### src/rtl/mem_port_arbiter.sv
// Arbitrates one single-port memory between instruction fetch and load/store.
// Data has priority; a streak limiter guarantees fetch progress and a watchdog bounds WAIT.
module mem_port_arbiter #(
    parameter int ADDR_W     = 32,
    parameter int DATA_W     = 32,
    parameter int MAX_STREAK = 4,
    parameter int TIMEOUT    = 255
) (
    input  logic                clk,
    input  logic                reset,
    input  logic                if_req,
    input  logic [ADDR_W-1:0]   if_addr,
    output logic                if_gnt,
    output logic                if_rvalid,
    output logic [DATA_W-1:0]   if_rdata,
    input  logic                d_req,
    input  logic                d_we,
    input  logic [ADDR_W-1:0]   d_addr,
    input  logic [DATA_W-1:0]   d_wdata,
    input  logic [DATA_W/8-1:0] d_be,
    output logic                d_gnt,
    output logic                d_rvalid,
    output logic [DATA_W-1:0]   d_rdata,
    output logic                mem_req,
    output logic                mem_we,
    output logic [ADDR_W-1:0]   mem_addr,
    output logic [DATA_W-1:0]   mem_wdata,
    output logic [DATA_W/8-1:0] mem_be,
    input  logic                mem_ready,
    input  logic                mem_rvalid,
    input  logic [DATA_W-1:0]   mem_rdata,
    output logic                bus_err
);
    localparam int              SW         = $clog2(MAX_STREAK + 1);
    localparam logic [SW-1:0]   STREAK_MAX = SW'(MAX_STREAK);
    localparam logic [7:0]      TO_LAST    = 8'(TIMEOUT - 1);

    typedef enum logic [1:0] {S_IDLE, S_ISSUE, S_WAIT} state_t;

    state_t        r_state;
    logic          r_own_d;
    logic [7:0]    r_tcnt;
    logic [SW-1:0] r_streak;

    logic          w_any_req;
    logic          w_pick_if;
    logic [SW-1:0] w_streak_nxt;

    assign w_any_req    = if_req | d_req;
    assign w_pick_if    = if_req & (~d_req | (r_streak == STREAK_MAX));
    // Streak only counts data grants that actually made a fetch wait.
    assign w_streak_nxt = !if_req                  ? '0 :
                          (r_streak == STREAK_MAX) ? r_streak : r_streak + SW'(1);

    always_ff @(posedge clk or negedge reset) begin
        if (!reset) begin
            r_state   <= S_IDLE;
            r_own_d   <= 1'b0;
            r_tcnt    <= '0;
            r_streak  <= '0;
            if_gnt    <= 1'b0;
            if_rvalid <= 1'b0;
            if_rdata  <= '0;
            d_gnt     <= 1'b0;
            d_rvalid  <= 1'b0;
            d_rdata   <= '0;
            mem_req   <= 1'b0;
            mem_we    <= 1'b0;
            mem_addr  <= '0;
            mem_wdata <= '0;
            mem_be    <= '0;
            bus_err   <= 1'b0;
        end else begin
            if_gnt    <= 1'b0;
            d_gnt     <= 1'b0;
            if_rvalid <= 1'b0;
            d_rvalid  <= 1'b0;
            bus_err   <= 1'b0;
            case (r_state)
                S_IDLE: begin
                    if (w_any_req) begin
                        mem_req <= 1'b1;
                        r_state <= S_ISSUE;
                        if (w_pick_if) begin
                            r_own_d   <= 1'b0;
                            if_gnt    <= 1'b1;
                            mem_we    <= 1'b0;
                            mem_addr  <= if_addr;
                            mem_wdata <= '0;
                            mem_be    <= '1;
                            r_streak  <= '0;
                        end else begin
                            r_own_d   <= 1'b1;
                            d_gnt     <= 1'b1;
                            mem_we    <= d_we;
                            mem_addr  <= d_addr;
                            mem_wdata <= d_wdata;
                            mem_be    <= d_be;
                            r_streak  <= w_streak_nxt;
                        end
                    end
                end
                S_ISSUE: begin
                    if (mem_ready) begin
                        mem_req <= 1'b0;
                        r_tcnt  <= '0;
                        r_state <= S_WAIT;
                    end
                end
                S_WAIT: begin
                    // A completion in the last allowed cycle still wins over the abort.
                    if (mem_rvalid) begin
                        r_state <= S_IDLE;
                        if (r_own_d) begin
                            d_rvalid <= 1'b1;
                            d_rdata  <= mem_we ? '0 : mem_rdata;
                        end else begin
                            if_rvalid <= 1'b1;
                            if_rdata  <= mem_rdata;
                        end
                    end else if (r_tcnt == TO_LAST) begin
                        r_state <= S_IDLE;
                        bus_err <= 1'b1;
                        if (r_own_d) begin
                            d_rvalid <= 1'b1;
                            d_rdata  <= '0;
                        end else begin
                            if_rvalid <= 1'b1;
                            if_rdata  <= '0;
                        end
                    end else begin
                        r_tcnt <= r_tcnt + 8'd1;
                    end
                end
                default: r_state <= S_IDLE;
            endcase
        end
    end
endmodule

### config.mk
export PLATFORM = ihp-sg13g2
export DESIGN_NAME = mem_port_arbiter
export DESIGN_NICKNAME = d
export VERILOG_FILES = /design/src/rtl/mem_port_arbiter.sv
export SDC_FILE = /design/constraint.sdc
export NUM_CORES = 1
export LEC_CHECK = 0
export ABC_AREA = 1
export BUFFER_PORTS_ARGS = -buffer_cell sg13g2_buf_1
export CORE_MARGIN = 17
export CORE_UTILIZATION = 30
export CTS_CLUSTER_SIZE = 6
export DETAILED_ROUTE_END_ITERATION = 16
export GPL_TIMING_DRIVEN = 0
export SKIP_CTS_REPAIR_TIMING = 1
export SLEW_MARGIN = 20
export SYNTH_ARGS = -nofsm -noshare
export SYNTH_HDL_FRONTEND = slang
export SYNTH_SLANG_ARGS = --single-unit
### constraint.sdc
create_clock -name clk -period 2.75 [get_ports clk]
set_input_delay 0 -clock clk [delete_from_list [all_inputs] [get_ports clk]]
set_output_delay 0 -clock clk [all_outputs]
set_load 0.005 [all_outputs]
==> reports/qor.txt, run 1 <==
Period utilisation layout = 70.24%
CP max stage cell = dlygate4sd3_1
Final slew viol count = 0
Startpoint types = flop
Hold crit path type = in -> reg
VDD IR-drop max = 3.960 mV
Clock Sinks = 153
RSZ-0062 raised after global routing = false
Clk pwr share = 25.3%
Seq. cell area = 7495 um^2
Yosys cell types = 25
Max Clk Rate = 517.7 MHz
First-pass GRT wire length = 55,090 um
1st-pass router iterations = 4
Drc violations = 0
Core box area = 43,910 um^2
Total I/O pin count = 278
Failing checks = hold timing, fanout limit
Setup TNS = 0 ns
Vias in the first global route = 7,351
Dominant cell type by area after synthesis = dfrbpq_1
Comb pwr share = 28.0%
Reg-to-reg startpoint = r_state[0]$_DFFE_PN0P_
Critical path arrival = 2.18 ns
CTS buffer count = 49
Root Buffer = buf_8
Area delta synth->final = 48.83%
Total power = 0.01006 W
Slew margin rel. = 89.36%
N_diodes = 0
Filler cells = 2,583
H-tree Lvls = 5
Post-DP HPWL = 29,930 um
NetSw = 0.002629 W
R2R depth = 11
Initial antenna violation count = 0
Syn avg cell area = 16.60 um^2
Critical R2R Capture = mem_addr[18]$_DFFE_PN0P_
Vias per inst = 5.617
ANT nets after route = 0
Synthesized flop and latch total = 153
Die width = 245.6 um
Lkg Pwr = 1659 nW
Slowest stage delay, CP = 0.40 ns
Multi-input gate area = 4659 um^2
Slew @ Worst Pin = 0.2667 ns
MaxCap Viol Count = 0
Sw frac = 26.14%
Worst Hold Path Cells = 3
Clock Path Buffers = 3
Outcome = finished, violations left
Top post-synthesis cells by area = dfrbpq_1 (56%), nand2_2 (9.8%), nand3_1 (4.9%)
Via count = 7,695
Syn Inst Count = 809
Hold_sp = mem_rvalid
Int Pwr = 0.007428 W
Cell Area, Synth = 13,430 um^2
DRT iter0 DRCs = 381
Power per standard cell area = 503.1 nW/um^2
Clk pin slew, worst setup/hold paths = 0.03 ns
WP buf/inv = 7
Max-fanout violation count = 1
CP max FO = 8
Kind of critical path = reg -> reg
Final hold vios = 1
Final min period = 1.932 ns
Starting density of the core = 30.59%
CTS tree = built
Die area = 60,320 um^2
Synth warn = 1
Synthesized net count = 948
Num tapcells = 0
FP Rows = 55
Nets@finish = 1,504
Fin Clk Skew = 0.008068 ns
R2r setup slk = 0.82 ns
Placer Congestion = 0.6152
Delay-heaviest family, CP = buffers and inverters
Largest net degree at the start of global routing = 17
WP data required = 3.00 ns
Sequential Power Share = 46.7%
Hold endpoint = bus_err$_DFF_PN0_
GR Overflow Total = 0
Skew-Pair Late Insertion Delay = 0.37 ns
GRT Total Usage = 8.052%
Number of I/O port buffers = 275
Post-synth top flop = dfrbpq_1
CP endpoint kind = flop
Drt wl/cell = 29.72 um
WL final = 40,720 um
Yosys top cell area share = 55.80%
Setup Viol. Count Final = 0
Hold_ws = -0.007282 ns
Share of cells above drive strength 1 = 16.06%
CP cell instances = inv_1 > nand2_1 > a21oi_2 > buf_8 > buf_1 > inv_4 > buf_4 > buf_1 > a21oi_1 > a21oi_1 > dlygate4sd3_1
Register area share after synthesis = 55.80%
Die Y = 245.6 um
-- cells in the mapped netlist, types with 2 or more instances --
master    instances
inv_2             6
inv_4             2
buf_2            16
nand4_1          33
nand2b_1          2
buf_4             6
a22oi_1           4
nor2b_1           4
buf_1            25
nor2_2            3
nand3_1          72
nand2_2         121
dfrbpq_1        153
inv_1            86
a21oi_2           2
nor3_1           38
o21ai_1          38
nor2_1           42
nand2_1          70
a21oi_1          68
buf_8            14
-- worst register-to-register path: cells and delay by family, from the launching register on --
kind | cells | stage delay [ns]
AND/OR/NAND/NOR | 1 | 0.12
buffers and inverters | 7 | 1.10
AO/OA/AOI/OAI | 3 | 0.41
flip-flops | 1 | 0.18
-- per-layer routing --
layer	share of wire, %	GRT usage, %	vias to the layer above	wire [um]
Metal4	3.1	0.1008	4	1261
Metal1	-	-	3877	-
Metal2	51	18.61	3608	20830
Metal3	46	13.97	206	18620
Metal5	0.0074	0	-	3
-- registers in the layout (all words and copies together) (netlist names) --
signal,cells
bus_err,1
d_gnt,1
d_rdata,32
d_rvalid,1
if_gnt,1
if_rdata,32
if_rvalid,1
mem_addr,32
mem_be,4
mem_req,1
mem_wdata,32
mem_we,1
r_own_d,1
r_state,2
r_streak,3
r_tcnt,8
-- power groups by stage --
stage	sequential [W]	combinational (W)	clock, W
2_1_floorplan	0.00467	0.00119	0
3_3_place_gp	0.00473	0.00217	0
3_5_place_dp	0.00470	0.00235	0
4_1_cts	0.00469	0.00235	0.00257
5_1_grt	0.00477	0.00311	0.00267
6_report	0.00470	0.00282	0.00254
-- how the worst max path moves through the flow --
stage | startpoint | to | slack, ns | cells after the start
2_1_floorplan | r_tcnt[4]$_DFFE_PN0P_ | if_rdata[0]$_DFFE_PN0P_ | 1.79 | 9
3_3_place_gp | reset | mem_wdata[9]$_DFFE_PN0P_ | -1.29 | 1
3_5_place_dp | r_state[1]$_DFFE_PN0P_ | if_rdata[4]$_DFFE_PN0P_ | 1.12 | 12
4_1_cts | r_state[1]$_DFFE_PN0P_ | if_rdata[30]$_DFFE_PN0P_ | 1.14 | 12
5_1_grt | r_state[0]$_DFFE_PN0P_ | mem_addr[18]$_DFFE_PN0P_ | 0.68 | 11
6_report | r_state[0]$_DFFE_PN0P_ | mem_addr[18]$_DFFE_PN0P_ | 0.82 | 11
-- area by class of cell --
class                      instances  share of cell area [%]
buffer                            61                   3.721
clock buffer                      49                   7.524
clock inverter                     7                  0.1906
inverter                          94                   2.668
multi-input combinational        501                   23.31
sequential                       153                   37.49
timing repair buffer             505                   25.10
-- layout by cell type (no fill, tap or decap), types with 2 or more instances in the layout --
cell type      count
nor2_2             3
a22oi_1            4
nand4_1           33
a21oi_2            2
nand2_2          121
inv_1             93
dlygate4sd3_1    149
nor3_1            38
nand3_1           72
inv_4              2
nor2_1            42
dfrbpq_1         153
buf_16            16
nor2b_1            4
buf_4              6
buf_1            381
o21ai_1           38
buf_2             16
inv_2              6
nand2_1           70
a21oi_1           68
nand2b_1           2
buf_8             47
-- stage by stage --
step	hold WS, ns	utilization (%)	worst slack (ns)	instance area, um^2	std cells
2_1_floorplan	0.09701	-	1.788	13430	809
3_3_place_gp	0.1629	35.14	-1.289	15430	1084
3_5_place_dp	0.1706	36.48	1.125	16020	1165
4_1_cts	-0.2275	39.99	1.140	17560	1221
5_1_grt	-0.002105	45.53	0.6771	19990	1370
6_report	-0.007282	45.53	0.8185	19990	1370
-- cell families after synthesis --
logic type             after synthesis  share of synthesized area [%]
AOI/OAI and AO/OA                  113                          7.793
DFF                                153                          55.80
and+or+nand+nor                    388                          26.89
buffers and inverters              155                          9.510
(Power assumes the default switching activity.)
==> run 2: changes to the inputs <==
==> constraint.sdc (replaced) <==
create_clock -name clk -period 1.65 [get_ports clk]
set_input_delay 0 -clock clk [delete_from_list [all_inputs] [get_ports clk]]
set_output_delay 0 -clock clk [all_outputs]
set_load 0.005 [all_outputs]
==> run 2 against run 1 <==
  * The run still ends with hold timing, fanout limit unresolved
  * Fmax increased by 23%
  * First-iteration DRC count increased by 18%
  * Clock power increased by 67%
  * Clock skew about the same
  * Power increased by 62%
  * Non-clock buffer count unchanged
  * Sequential cell count unchanged
  * Sequential power increased by 67%
  * Via count increased by 1.1%
==> reports/qor.txt, run 2 (same netlist as run 1, synthesis figures left out) <==
Outcome = finished, violations left
Failing checks = hold timing, fanout limit
Skew-Pair Late Insertion Delay = 0.37 ns
FP Rows = 55
CP Launch Point = r_state[1]$_DFFE_PN0P_
Hold_ws = -0.006491 ns
Critical path arrival = 1.83 ns
Final slew viol count = 0
Clk pin slew, worst setup/hold paths = 0.03 ns
Die Y = 245.6 um
Placed inst area = 16,020 um^2
Setup slack after layout = 0.07435 ns
Reg-to-reg startpoint = r_state[1]$_DFFE_PN0P_
CTS buffer count = 49
Critical R2R Capture = if_rdata[8]$_DFFE_PN0P_
GR Overflow Total = 0
Clock Path Buffers = 3
Die area = 60,320 um^2
VDD IR-drop max = 8.268 mV
Area delta synth->final = 48.85%
1st-pass router iterations = 4
CP endpoint kind = flop
Share of cells above drive strength 1 = 16.13%
Post-DP HPWL = 29,930 um
DRT iter0 DRCs = 451
Largest net degree at the start of global routing = 17
H-tree Lvls = 5
Total I/O pin count = 278
Drc violations = 0
WP data required = 1.90 ns
Sequential Power Share = 48.2%
Nets@finish = 1,504
NetSw = 0.004345 W
GRT Total Usage = 8.052%
Fin Clk Skew = 0.007894 ns
Dpl ws = 0.02450 ns
CP max FO = 8
Period utilisation layout = 95.49%
Max-fanout violation count = 1
Startpoint types = flop
Number of I/O port buffers = 275
Sw frac = 26.73%
R2R depth = 9
Slew margin rel. = 89.60%
Hold crit path type = in -> reg
R2r setup slk = 0.07 ns
Int Pwr = 0.01191 W
Setup Viol. Count Final = 0
Lkg Pwr = 1661 nW
Kind of critical path = reg -> reg
Root Buffer = buf_8
Multi-input gate area = 4659 um^2
Vias in the first global route = 7,351
Slew @ Worst Pin = 0.2608 ns
Filler cells = 2,569
ANT nets after route = 0
Drt wl/cell = 30.31 um
Max Clk Rate = 634.7 MHz
Starting density of the core = 30.59%
Comb pwr share = 25.7%
Clk pwr share = 26.1%
Final hold vios = 1
Final min period = 1.576 ns
Highest-count cells in the layout ignoring fill and taps = buf_1 (380), dfrbpq_1 (153), dlygate4sd3_1 (149)
Worst setup path endpoint = if_rdata[8]$_DFFE_PN0P_
First-pass GRT wire length = 55,090 um
Die width = 245.6 um
Power per standard cell area = 813.0 nW/um^2
N_diodes = 0
WL final = 41,530 um
Num tapcells = 0
Placer Congestion = 0.6152
CTS tree = built
Seq. cell area = 7495 um^2
Core box area = 43,910 um^2
Clock Sinks = 153
Via count = 7,776
Initial antenna violation count = 0
Final Cell Area = 19,990 um^2
MaxCap Viol Count = 0
Most common cell after layout, fill and taps aside = buf_1
Vias per inst = 5.676
run 2: cell count changes in the layout (fill, tap and decap cells not counted):
cell   delta
buf_2     +1
buf_1     -1
run 2: area by class of cell:
type | instances | share of cell area (%)
Buffer | 61 | 3.721
Clock buffer | 49 | 7.523
Clock inverter | 7 | 0.1906
Inverter | 94 | 2.668
Multi-Input combinational cell | 501 | 23.31
Sequential cell | 153 | 37.49
Timing Repair Buffer | 505 | 25.10
run 2: worst min-delay path by stage:
stage / startpoint / endpoint / slack [ns] / cells after the start
after floorplan: reset / bus_err$_DFF_PN0_ / 0.1 / 0
after global placement: d_be[0] / mem_be[0]$_DFFE_PN0P_ / 0.16 / 3
after detailed placement: d_be[0] / mem_be[0]$_DFFE_PN0P_ / 0.17 / 3
after CTS: d_be[0] / mem_be[0]$_DFFE_PN0P_ / -0.23 / 3
after global routing: mem_rvalid / bus_err$_DFF_PN0_ / -0.002 / 3
final: mem_rvalid / bus_err$_DFF_PN0_ / -0.006 / 3
run 2: per-stage QoR:
| stage | instances | hold slack, ns | total power [W] | util [%] | setup TNS [ns] |
|---|---|---|---|---|---|
| floorplan | 809 | 0.09701 | 0.009774 | - | 0 |
| detailed placement | 1165 | 0.1706 | 0.01175 | 36.48 | 0 |
| finish | 1370 | -0.006491 | 0.01625 | 45.53 | 0 |
| global placement | 1084 | 0.1629 | 0.01150 | 35.14 | -353.97 |
| global route | 1370 | -0.002105 | 0.01704 | 45.53 | -0.03941 |
| CTS | 1221 | -0.2275 | 0.01602 | 39.99 | 0 |
run 2: worst max-delay path: stages (launching register included):
cell and delay [ns]:
dfrbpq_1 0.19, inv_2 0.04, nor2_2 0.06, buf_8 0.09, buf_2 0.16, buf_1 0.14
buf_1 0.18, nand4_1 0.14, dlygate4sd3_1 0.44, nand2_2 0.04
run 2: power groups by stage:
stage	combinational (W)	sequential, W	clock (W)
after floorplan	0.00198	0.00779	0
after global routing	0.00463	0.00795	0.00446
after global placement	0.00361	0.00789	0
after CTS	0.00391	0.00782	0.00429
after detailed placement	0.00391	0.00784	0
final	0.00418	0.00784	0.00424
run 2: layer usage:
layer / GRT usage (%) / vias to the layer above / wire (um)
Metal1: - / 3874 / -
Metal2: 18.61 / 3677 / 21560
Metal3: 13.97 / 219 / 18600
Metal4: 0.1008 / 6 / 1342
Metal5: 0 / - / 23
==> run 3: changes to the inputs <==
==> constraint.sdc (replaced) <==
create_clock -name clk -period 1.65 [get_ports clk]
set_input_delay 0.165 -clock clk [delete_from_list [all_inputs] [get_ports clk]]
set_output_delay 0.165 -clock clk [all_outputs]
set_load 0.005 [all_outputs]
==> run 3 against run 2 <==
  * The run ends with fanout limit unresolved
  * Fmax grew 5.0%
  * Combinational power shrank 3%
  * First-iteration DRC count shrank 14%
  * Power shrank 0.91%
  * Sequential cell count is the same
  * Die area is the same
  * Register-to-register slack gained 0.08 ns
  * Non-clock buffer count shrank 47
  * Setup slack gained 0.075 ns
  * Utilization shrank 1.7 points
  * Cell count shrank 3.4%
  * Largest cell class unchanged
==> reports/qor.txt, run 3 (same netlist as run 1, synthesis figures left out) <==
Drc violations = 0
CP cell instances = inv_1 > nand2_1 > a21oi_2 > buf_8 > buf_1 > inv_4 > buf_4 > buf_1 > a21oi_1 > a21oi_1
CP max FO = 8
CTS tree = built
Hold_sp = d_addr[4]
Max-fanout violation count = 1
GR Overflow Total = 0
Post-Layout Cell Count = 1,323
CTS buffer count = 49
Multi-input gate area = 4659 um^2
Clk pin slew, worst setup/hold paths = 0.03 ns
Critical R2R Capture = mem_addr[18]$_DFFE_PN0P_
CP max stage cell = dfrbpq_1
Slew @ Worst Pin = 0.2606 ns
Hold endpoint = mem_addr[4]$_DFFE_PN0P_
Slew margin rel. = 89.61%
Initial antenna violation count = 0
Dpl ws = 0.02450 ns
1st-pass router iterations = 4
Starting density of the core = 30.59%
Failing checks = fanout limit
N_diodes = 0
DRT iter0 DRCs = 386
Fin Clk Skew = 0.008315 ns
First-pass GRT wire length = 55,090 um
Die area = 60,320 um^2
ANT nets after route = 0
Seq. cell area = 7495 um^2
WP data required = 1.88 ns
VDD IR-drop max = 18.73 mV
Vias per inst = 5.610
Filler cells = 2,624
Die width = 245.6 um
Vias in the first global route = 7,351
Num tapcells = 0
Highest-count cells in the layout ignoring fill and taps = buf_1 (380), dfrbpq_1 (153), nand2_2 (121)
Drt wl/cell = 29.85 um
FP Rows = 55
Root Buffer = buf_8
Final slew viol count = 0
CP endpoint kind = flop
Final min period = 1.500 ns
Skew-Pair Late Insertion Delay = 0.37 ns
Critical path arrival = 1.73 ns
Max Clk Rate = 666.6 MHz
Most common cell after layout, fill and taps aside = buf_1
Final hold vios = 0
Core box area = 43,910 um^2
MaxCap Viol Count = 0
Total power = 0.01611 W
Worst Hold Path Cells = 3
Clock Sinks = 153
Cell count after placement = 1,165
Slowest stage delay, CP = 0.18 ns
WL final = 39,490 um
Clock Path Buffers = 3
Total I/O pin count = 278
Share of cells above drive strength 1 = 16.70%
Via count = 7,422
Area delta synth->final = 43.13%
CP Launch Point = r_state[0]$_DFFE_PN0P_
R2R depth = 10
Setup slack after layout = 0.1498 ns
Reg-to-reg startpoint = r_state[0]$_DFFE_PN0P_
Hold_ws = 0.01221 ns
Nets@finish = 1,457
Hold crit path type = in -> reg
Startpoint types = flop
Setup Viol. Count Final = 0
R2r setup slk = 0.15 ns
Number of I/O port buffers = 275
Post-DP HPWL = 29,930 um
Period utilisation layout = 90.92%
Lkg Pwr = 1692 nW
Die Y = 245.6 um
Largest net degree at the start of global routing = 17
Power per standard cell area = 837.7 nW/um^2
Placed inst area = 16,020 um^2
Placer Congestion = 0.6152
Kind of critical path = reg -> reg
GRT Total Usage = 8.052%
H-tree Lvls = 5
Final Cell Area = 19,230 um^2
Outcome = finished, violations left
-- run 3: changes by cell type in the layout (fill, tap and decap cells not counted) --
cell,before,now
dlygate4sd3_1,149,102
-- run 3: how the worst max path moves through the flow --
| stage | end | slack [ns] | depth (start not counted) |
|---|---|---|---|
| after detailed placement | if_rdata[4]$_DFFE_PN0P_ | 0.02 | 12 |
| after global placement | mem_wdata[9]$_DFFE_PN0P_ | -2.55 | 1 |
| final | mem_addr[18]$_DFFE_PN0P_ | 0.15 | 10 |
| after floorplan | if_rdata[0]$_DFFE_PN0P_ | 0.69 | 9 |
| after global routing | mem_addr[18]$_DFFE_PN0P_ | -0.006 | 10 |
| after CTS | if_rdata[30]$_DFFE_PN0P_ | 0.04 | 12 |
-- run 3: where the power goes --
part	switching, W	internal (W)
registers	0.000601	0.00723
clock network	0.00134	0.00289
logic	0.00232	0.00173
total	0.00426	0.0118
-- run 3: through the flow --
| step | utilization (%) | TNS, ns |
|---|---|---|
| after detailed placement | 36.48 | 0 |
| after global routing | 43.79 | -0.005656 |
| after floorplan | - | 0 |
| after global placement | 35.14 | -379.22 |
| after CTS | 39.99 | 0 |
| final | 43.79 | 0 |
-- run 3: worst max-delay path, delay by kind of cell (launching register included) --
family	cells	cell delay (ns)
AND/OR/NAND/NOR	1	0.12
AO/OA/AOI/OAI	3	0.38
flip-flops	1	0.18
buffers and inverters	6	0.69
-- run 3: per-layer routing --
layer	track usage, %	up-vias	routed length [um]
Metal5	0	-	12
Metal4	0.1008	4	921
Metal3	13.97	155	18450
Metal2	18.61	3480	20110
Metal1	-	3783	-
-- run 3: cell type report --
type | count | share of cell area (%)
clock buffer | 49 | 7.824
timing repair buffer | 458 | 22.11
inverter | 94 | 2.775
multi-input combinational | 501 | 24.24
buffer | 61 | 3.869
sequential | 153 | 38.99
clock inverter | 7 | 0.1982
